===== config.mk =====
export PLATFORM = ihp-sg13g2
export DESIGN_NAME = dll_rx_lcrc_ctrl_flat
export DESIGN_NICKNAME = d
export VERILOG_FILES = /design/src/rtl/dll_pkg.sv /design/src/rtl/dll_rx_lcrc_ctrl_if.sv /design/src/rtl/dll_rx_buf.sv /design/src/rtl/dll_rx_lcrc_ctrl.sv /design/src/flat_wrapper.sv
export SDC_FILE = /design/constraint.sdc
export NUM_CORES = 2
export LEC_CHECK = 0
export ABC_AREA = 1
export ABC_CLOCK_PERIOD_IN_PS = 2300
export BUFFER_PORTS_ARGS = -buffer_cell sg13g2_buf_4
export CAP_MARGIN = 0
export CORE_UTILIZATION = 35
export CTS_CLUSTER_SIZE = 8
export DETAILED_ROUTE_END_ITERATION = 10
export PLACE_DENSITY = 0.55
export SYNTH_ARGS = -nofsm -noshare
export SYNTH_HDL_FRONTEND = slang
export SYNTH_SLANG_ARGS = --single-unit
export TNS_END_PERCENT = 10

===== constraint.sdc =====
create_clock -name clk -period 2.3 [get_ports clk]
set_input_delay 0.23 -clock clk [delete_from_list [all_inputs] [get_ports clk]]
set_output_delay 0.23 -clock clk [all_outputs]
set_load 0.005 [all_outputs]

===== src/rtl/dll_pkg.sv =====
// rtl/dll_pkg.sv - shared constants, FSM state type and LCRC helper for the DLL receive path
package dll_pkg;

   localparam logic [31:0] CRC32_POLY_REFL = 32'hEDB88320;
   localparam logic [31:0] CRC32_INIT      = 32'hFFFFFFFF;

   typedef enum logic [1:0] {
      S_IDLE  = 2'd0,
      S_DATA  = 2'd1,
      S_DROP  = 2'd2,
      S_CHECK = 2'd3
   } state_t;

   // Reflected CRC-32 over one full 32-bit word, LSB (byte 0, bit 0) first.
   function automatic logic [31:0] crc32_word(input logic [31:0] crc, input logic [31:0] data);
      logic [31:0] c;
      c = crc ^ data;
      for (int i = 0; i < 32; i++) begin
         c = c[0] ? ((c >> 1) ^ CRC32_POLY_REFL) : (c >> 1);
      end
      return c;
   endfunction

endpackage


===== src/rtl/dll_rx_lcrc_ctrl_if.sv =====
// rtl/dll_rx_lcrc_ctrl_if.sv - upstream word stream, downstream TLP stream and ACK/NAK pulse bundle
interface dll_rx_lcrc_ctrl_if #(
   parameter int SEQ_W = 12
) ();

   logic             in_valid;
   logic             in_ready;
   logic [31:0]      in_data;
   logic             in_sop;
   logic             in_eop;

   logic             out_valid;
   logic             out_ready;
   logic [31:0]      out_data;
   logic             out_sop;
   logic             out_eop;

   logic             ack_valid;
   logic             ack_nak;
   logic [SEQ_W-1:0] ack_seq;

   // Environment side: deframer plus receive queue plus ACK scheduler.
   modport master (
      output in_valid, in_data, in_sop, in_eop, out_ready,
      input  in_ready, out_valid, out_data, out_sop, out_eop,
      input  ack_valid, ack_nak, ack_seq
   );

   // Controller side.
   modport slave (
      input  in_valid, in_data, in_sop, in_eop, out_ready,
      output in_ready, out_valid, out_data, out_sop, out_eop,
      output ack_valid, ack_nak, ack_seq
   );

endinterface


===== src/rtl/dll_rx_buf.sv =====
// rtl/dll_rx_buf.sv - store-and-forward payload buffer with speculative write, commit and rollback
module dll_rx_buf #(
   parameter int DEPTH = 64
) (
   input  logic        clk,
   input  logic        reset_n,
   input  logic        wr_en,
   input  logic [31:0] wr_data,
   input  logic        mark_eop,
   input  logic        commit,
   input  logic        rollback,
   input  logic        rd_ready,
   output logic        rd_valid,
   output logic [31:0] rd_data,
   output logic        rd_sop,
   output logic        rd_eop,
   output logic        full,
   output logic        has_payload,
   output logic        drained
);

   localparam int AW = $clog2(DEPTH);
   localparam int PW = AW + 1;
   localparam logic [PW-1:0] PTR_ONE = PW'(1);

   logic [31:0]    mem [DEPTH];
   logic [DEPTH-1:0] eop_bits;
   logic [PW-1:0]  wr_ptr;
   logic [PW-1:0]  commit_ptr;
   logic [PW-1:0]  rd_ptr;
   logic [PW-1:0]  wr_last;
   logic           first_flag;
   logic           rd_en;

   assign wr_last     = wr_ptr - PTR_ONE;
   assign rd_valid    = (rd_ptr != commit_ptr);
   assign rd_en       = rd_valid & rd_ready;
   assign rd_data     = rd_valid ? mem[rd_ptr[AW-1:0]] : 32'd0;
   assign rd_eop      = rd_valid & eop_bits[rd_ptr[AW-1:0]];
   assign rd_sop      = rd_valid & first_flag;
   assign full        = (wr_ptr[AW] != rd_ptr[AW]) && (wr_ptr[AW-1:0] == rd_ptr[AW-1:0]);
   assign has_payload = (wr_ptr != commit_ptr);
   assign drained     = (commit_ptr == rd_ptr);

   // Storage: payload writes clear the eop flag; the eop word later tags the previous entry.
   always_ff @(posedge clk) begin
      if (wr_en) begin
         mem[wr_ptr[AW-1:0]]      <= wr_data;
         eop_bits[wr_ptr[AW-1:0]] <= 1'b0;
      end else if (mark_eop) begin
         eop_bits[wr_last[AW-1:0]] <= 1'b1;
      end
   end

   // Pointer bookkeeping; rollback discards everything written since the last commit.
   always_ff @(posedge clk or negedge reset_n) begin
      if (!reset_n) begin
         wr_ptr     <= '0;
         commit_ptr <= '0;
         rd_ptr     <= '0;
         first_flag <= 1'b1;
      end else begin
         if (rollback)   wr_ptr <= commit_ptr;
         else if (wr_en) wr_ptr <= wr_ptr + PTR_ONE;
         if (commit)     commit_ptr <= wr_ptr;
         if (rd_en) begin
            rd_ptr     <= rd_ptr + PTR_ONE;
            first_flag <= rd_eop;
         end
      end
   end

endmodule


===== src/rtl/dll_rx_lcrc_ctrl.sv =====
// rtl/dll_rx_lcrc_ctrl.sv - receive DLL controller: LCRC/sequence check, commit/discard, ACK/NAK
module dll_rx_lcrc_ctrl
   import dll_pkg::*;
#(
   parameter int DEPTH = 64,
   parameter int SEQ_W = 12
) (
   input  logic               clk,
   input  logic               reset_n,
   dll_rx_lcrc_ctrl_if.slave  bus,
   output logic [15:0]        crc_err_cnt
);

   localparam logic [SEQ_W-1:0] SEQ_ONE = SEQ_W'(1);

   state_t           state;
   logic [31:0]      crc_reg;
   logic [SEQ_W-1:0] seq_reg;
   logic [SEQ_W-1:0] expected_seq;
   logic             fail_flag;
   logic             crc_ok;

   logic accept;
   logic wr_en;
   logic mark_eop;
   logic commit;
   logic rollback;
   logic full;
   logic has_payload;
   logic drained;

   // Upstream ready: the check cycle is the one bubble per packet; S_DATA stalls on full.
   always_comb begin
      bus.in_ready = 1'b0;
      case (state)
         S_IDLE:  bus.in_ready = 1'b1;
         S_DATA:  bus.in_ready = !full;
         S_DROP:  bus.in_ready = 1'b1;
         default: bus.in_ready = 1'b0;
      endcase
   end

   assign accept   = bus.in_valid & bus.in_ready;
   assign wr_en    = (state == S_DATA) && accept && !bus.in_eop;
   assign mark_eop = (state == S_DATA) && accept && bus.in_eop && has_payload;
   assign commit   = (state == S_CHECK) && !fail_flag && crc_ok && (seq_reg == expected_seq);
   assign rollback = (state == S_CHECK) && !commit;

   dll_rx_buf #(.DEPTH(DEPTH)) u_buf (
      .clk         (clk),
      .reset_n     (reset_n),
      .wr_en       (wr_en),
      .wr_data     (bus.in_data),
      .mark_eop    (mark_eop),
      .commit      (commit),
      .rollback    (rollback),
      .rd_ready    (bus.out_ready),
      .rd_valid    (bus.out_valid),
      .rd_data     (bus.out_data),
      .rd_sop      (bus.out_sop),
      .rd_eop      (bus.out_eop),
      .full        (full),
      .has_payload (has_payload),
      .drained     (drained)
   );

   // Packet FSM with registered ACK/NAK outputs and the LCRC accumulator.
   always_ff @(posedge clk or negedge reset_n) begin
      if (!reset_n) begin
         state         <= S_IDLE;
         crc_reg       <= CRC32_INIT;
         seq_reg       <= '0;
         expected_seq  <= '0;
         fail_flag     <= 1'b0;
         crc_ok        <= 1'b0;
         crc_err_cnt   <= 16'd0;
         bus.ack_valid <= 1'b0;
         bus.ack_nak   <= 1'b0;
         bus.ack_seq   <= '0;
      end else begin
         bus.ack_valid <= 1'b0;
         case (state)
            S_IDLE: begin
               if (accept && bus.in_sop) begin
                  seq_reg   <= bus.in_data[SEQ_W-1:0];
                  crc_reg   <= crc32_word(crc_reg, bus.in_data);
                  crc_ok    <= 1'b0;
                  fail_flag <= bus.in_eop;
                  state     <= bus.in_eop ? S_CHECK : S_DATA;
               end
            end
            S_DATA: begin
               if (accept) begin
                  if (!bus.in_eop) begin
                     crc_reg <= crc32_word(crc_reg, bus.in_data);
                  end else begin
                     crc_ok <= (~crc_reg == bus.in_data);
                     if (!has_payload) fail_flag <= 1'b1;
                     state <= S_CHECK;
                  end
               end else if (full && drained) begin
                  // Nothing left to read yet the buffer is full: the packet can never fit.
                  fail_flag <= 1'b1;
                  state     <= S_DROP;
               end
            end
            S_DROP: begin
               if (accept && bus.in_eop) state <= S_CHECK;
            end
            default: begin
               bus.ack_valid <= 1'b1;
               if (commit) begin
                  bus.ack_nak  <= 1'b0;
                  bus.ack_seq  <= seq_reg;
                  expected_seq <= expected_seq + SEQ_ONE;
               end else begin
                  bus.ack_nak <= fail_flag || !crc_ok;
                  bus.ack_seq <= expected_seq - SEQ_ONE;
               end
               if (!fail_flag && !crc_ok && (crc_err_cnt != 16'hFFFF)) begin
                  crc_err_cnt <= crc_err_cnt + 16'd1;
               end
               crc_reg <= CRC32_INIT;
               state   <= S_IDLE;
            end
         endcase
      end
   end

endmodule


===== src/flat_wrapper.sv =====
// flat-port wrapper written by rule: the top's interface ports become plain ports
module dll_rx_lcrc_ctrl_flat import dll_pkg::*;
#(
   parameter int DEPTH = 64,
   parameter int SEQ_W = 12
)
  (clk, reset_n, crc_err_cnt, bus_in_valid, bus_in_data, bus_in_sop, bus_in_eop, bus_out_ready, bus_in_ready, bus_out_valid, bus_out_data, bus_out_sop, bus_out_eop, bus_ack_valid, bus_ack_nak, bus_ack_seq);
  dll_rx_lcrc_ctrl_if #(.SEQ_W(SEQ_W)) bus_i ();
  input  logic clk;
  input  logic reset_n;
  output logic [15:0] crc_err_cnt;
  input wire logic [$bits(bus_i.in_valid)-1:0] bus_in_valid;
  input wire logic [$bits(bus_i.in_data)-1:0] bus_in_data;
  input wire logic [$bits(bus_i.in_sop)-1:0] bus_in_sop;
  input wire logic [$bits(bus_i.in_eop)-1:0] bus_in_eop;
  input wire logic [$bits(bus_i.out_ready)-1:0] bus_out_ready;
  output wire logic [$bits(bus_i.in_ready)-1:0] bus_in_ready;
  output wire logic [$bits(bus_i.out_valid)-1:0] bus_out_valid;
  output wire logic [$bits(bus_i.out_data)-1:0] bus_out_data;
  output wire logic [$bits(bus_i.out_sop)-1:0] bus_out_sop;
  output wire logic [$bits(bus_i.out_eop)-1:0] bus_out_eop;
  output wire logic [$bits(bus_i.ack_valid)-1:0] bus_ack_valid;
  output wire logic [$bits(bus_i.ack_nak)-1:0] bus_ack_nak;
  output wire logic [$bits(bus_i.ack_seq)-1:0] bus_ack_seq;
  assign bus_i.in_valid = bus_in_valid;
  assign bus_i.in_data = bus_in_data;
  assign bus_i.in_sop = bus_in_sop;
  assign bus_i.in_eop = bus_in_eop;
  assign bus_i.out_ready = bus_out_ready;
  assign bus_in_ready = bus_i.in_ready;
  assign bus_out_valid = bus_i.out_valid;
  assign bus_out_data = bus_i.out_data;
  assign bus_out_sop = bus_i.out_sop;
  assign bus_out_eop = bus_i.out_eop;
  assign bus_ack_valid = bus_i.ack_valid;
  assign bus_ack_nak = bus_i.ack_nak;
  assign bus_ack_seq = bus_i.ack_seq;
  dll_rx_lcrc_ctrl #(.DEPTH(DEPTH), .SEQ_W(SEQ_W)) u_core (.clk(clk), .reset_n(reset_n), .bus(bus_i), .crc_err_cnt(crc_err_cnt));
endmodule

==> results.md <==
* Worst slew pin tran at 0.6475 ns
* Slew margin rel. at 74.17%
* PD cells at 713.3 mW/mm^2
* Max-fanout violation count at 5
* Hold Path Sink: u_core.seq_reg[10]$_DFFE_PN0P_
* Final WS setup at -0.2624 ns
* #FFs+latches synth at 2224
* Psw at 62260 uW
* Peak supply drop at 232.4 mV
* GRT Total Usage at 10.86%
* TritonRoute pass-1 iters at 7
* Distinct cells, synth at 31
* Violated checks: fanout limit, setup timing
* H-tree Lvls at 6
* Clock Power Share at 20.3%
* # port buffers at 103
* Hold slack at 0.1642 ns
* Max Slew Vio Count at 0
* Pin count of the biggest net entering global routing at 17
* Routed Antenna Nets at 0
* Worst hold start: bus_in_data[10]
* Final worst-path cycle share at 111.4%
* Share of cells above drive strength 1 at 13.09%
* WP data arrival at 2.33 ns
* Total Wirelength at 538.6 mm
* Setup-failing EPs final at 58
* Max cap viols at 0
* Nets at 16.41k
* Setup CP Type: reg -> out
* Switching Fraction at 33.74%
* Antenna violations before repair at 16
* Reg2Reg Depth at 15
* Die X at 784.0 um
* Worst-path maximum fanout at 8
* Sequential fraction of the synthesis area at 55.49%
* CTS max path bufs at 4
* Syn Inst Count at 12.37k
* Max Clk Rate at 0.3903 GHz
* Fin. Hold Viols at 0
* Mapped cell area at 0.1963 mm^2
* Reg-to-Reg End: u_core.crc_reg[18]$_DFFE_PN1P_
* Routability Congestion at 0.4818
* Hold Crit Class: in -> reg
* Initial DRC Count at 5502
* Register-to-register setup slack at -0.15 ns
* RSZ-0062 raised after global routing: true
* CTS Sinks at 2224
* CTS buffer count at 348
* Die area at 0.6146 mm^2
* First-pass GRT wire length at 766.0 mm
* Critical path endpoint category: primary output
* Wire per inst at 32.81 um
* Ports at 104
* Type of origin of the critical path: flop
* Tmin final at 2.562 ns
* Area grow syn2layout at 31.76%
* Post-synth top area cell: dfrbpq_1
* Clock latency on the worst-skew pair at 0.51 ns
* Yosys warnings at 1
* DR WL Metal3 at 253.1 mm
* Status: finished, violations left
* CTS tree: done
* P_leak at 20.36 uW
* Combinational share of power at 47.3%
* Power Internal at 122200 uW
* Tap Cells at 0
* Drt drc at 0
* Via density at 5.843
* Mean post-synth cell area at 15.87 um^2
* FP Rows at 197
* Metal4 Wirelength at 18.15 mm
* Hold depth at 5
* Vias in the first global route at 95.96k
* Metal2 WL at 267.2 mm
* Core Area at 0.5572 mm^2
* WP data required at 2.07 ns
* Final global-route overflow total at 0
* Die Y at 784.0 um
* Top cells by area, synth: dfrbpq_1, nand2_1, o21ai_1
* Worst r2r src: u_core.crc_reg[2]$_DFFE_PN1P_
* HPWL after DPL at 420.6 mm
* Starting Density at 35.23%
* Via count at 95.92k
* Synth top area share at 55.49%
* Final clock skew at 0.02793 ns
* Flop pwr share at 32.4%
* Root Buffer: buf_16
* Reg clk slew, reported paths at 0.03 ns
* Tot Pwr at 184500 uW
* Max reg flops at 2048
[worst max path at each step]
stage	from	to	slack, ns	cells after the start
2_1_floorplan	bus_in_data[3]	u_core.crc_reg[26]$_DFFE_PN1P_	0.005	19
3_3_place_gp	u_core.u_buf.rd_ptr[0]$_DFFE_PN0P_	bus_out_data[14]	-0.25	14
3_5_place_dp	u_core.u_buf.rd_ptr[0]$_DFFE_PN0P_	bus_out_data[14]	-0.28	14
4_1_cts	u_core.u_buf.rd_ptr[0]$_DFFE_PN0P_	bus_out_data[4]	-0.53	14
5_1_grt	u_core.u_buf.rd_ptr[0]$_DFFE_PN0P_	bus_out_data[4]	-0.58	16
6_report	u_core.u_buf.rd_ptr[2]$_DFFE_PN0P_	bus_out_data[4]	-0.26	13
[synth_stat cells]
cell	number
a21o_1	10
nand3b_1	5
mux2_1	7
a21oi_1	517
and3_1	1
dfrbpq_1	2224
nand3_1	1545
nand2b_2	3
buf_8	21
nor3_1	25
buf_4	13
a221oi_1	15
buf_2	264
nor4_1	18
inv_4	1
nor2_1	205
nor2b_1	52
inv_1	166
and2_1	1
a22oi_1	228
xor2_1	57
nand2_2	68
xnor2_1	241
nand2_1	2626
and4_1	1
nand2b_1	1017
nand4_1	11
tiehi	1
inv_2	3
o21ai_1	2080
buf_1	942
[per-layer routing]
| metal | vias to the layer above | part of all wire [%] | global-route usage, % |
|---|---|---|---|
| Metal4 | 14 | 3.4 | 0.3393 |
| Metal3 | 1913 | 47 | 18.96 |
| Metal5 | - | 0.027 | 0 |
| Metal2 | 44850 | 50 | 24.52 |
| Metal1 | 49140 | - | - |
[cell families (layout without fill, tap and decap cells)]
| kind of cell | Yosys count | count (layout) | share of synthesized area, % |
|---|---|---|---|
| multiplexers | 7 | 7 | 0.06469 |
| buffers and inverters | 1410 | 3339 | 5.527 |
| AND/OR/NAND/NOR | 5578 | 5578 | 23.27 |
| other | 1 | 2119 | 0.003697 |
| AO/OA/AOI/OAI | 2850 | 2850 | 13.44 |
| flip-flops | 2224 | 2224 | 55.49 |
| XOR/XNOR | 298 | 298 | 2.203 |
[placed cells by master, fill, tap and decap left out, types with 11 or more instances in the layout]
cell	count
dfrbpq_1	2217
buf_2	446
nand2_1	2580
xnor2_1	241
a221oi_1	15
buf_1	1198
tiehi	2112
nand3_1	1545
nor2b_1	52
inv_1	161
buf_16	549
a21oi_2	40
nand4_1	11
buf_4	460
nand2_2	114
xor2_1	57
a22oi_1	228
nor2_1	203
nor4_1	16
buf_8	509
nand2b_1	1017
a21oi_1	477
o21ai_1	2080
nor3_1	20
[metrics by stage]
step	TNS, ns	setup WS [ns]	area [um^2]	utilization, %	cells
6_report	-6.922	-0.2624	258700	46.42	16420
3_5_place_dp	-9.030	-0.2759	236600	42.46	15910
4_1_cts	-16.23	-0.5299	255500	45.84	16320
3_3_place_gp	-5.952	-0.2513	236600	42.46	15900
2_1_floorplan	0	0.004622	211700	-	14480
5_1_grt	-28.36	-0.5811	258700	46.42	16410
[power by group through the flow]
stage	Sequential [uW]	Combinational, uW	Clock [uW]
after floorplan	59700	52100	0
after global placement	60100	78400	0
after detailed placement	60200	78000	0
after CTS	59800	80400	37400
after global routing	60000	93500	38900
final	59800	87300	37400
[cell type report]
| class | count | area [um^2] |
|---|---|---|
| Inverter | 170 | 956.2 |
| Antenna cell | 7 | 38.10 |
| Tie cell | 2112 | 15330 |
| Clock buffer | 390 | 17690 |
| Clock inverter | 1 | 7.258 |
| Timing Repair Buffer | 2778 | 38730 |
| Multi-Input combinational cell | 8733 | 76980 |
| Sequential cell | 2224 | 109000 |
| Fill cell | 32700 | 298600 |
[timing repair]
item / CTS / global route
hold buffers: 6 / 0
setup buffers: 17 / 105
endpoints found under the hold margin: 22 / 0
gates resized for setup: 162 / 321
setup endpoints to repair: 80 / 412
pin swaps: 77 / 218
[worst max-delay path: stages, from the launching register on]
cell and delay (ns):
dfrbpq_2 0.24, buf_8 0.15, buf_8 0.14, buf_8 0.11, buf_2 0.14, buf_2 0.15, a21oi_1 0.05, nand3_1 0.05
nand3_1 0.11, nand3_1 0.07, nand3_1 0.20, buf_4 0.15, a21oi_2 0.16, buf_8 0.13
Note: power is estimated with default switching activity, not from simulation.
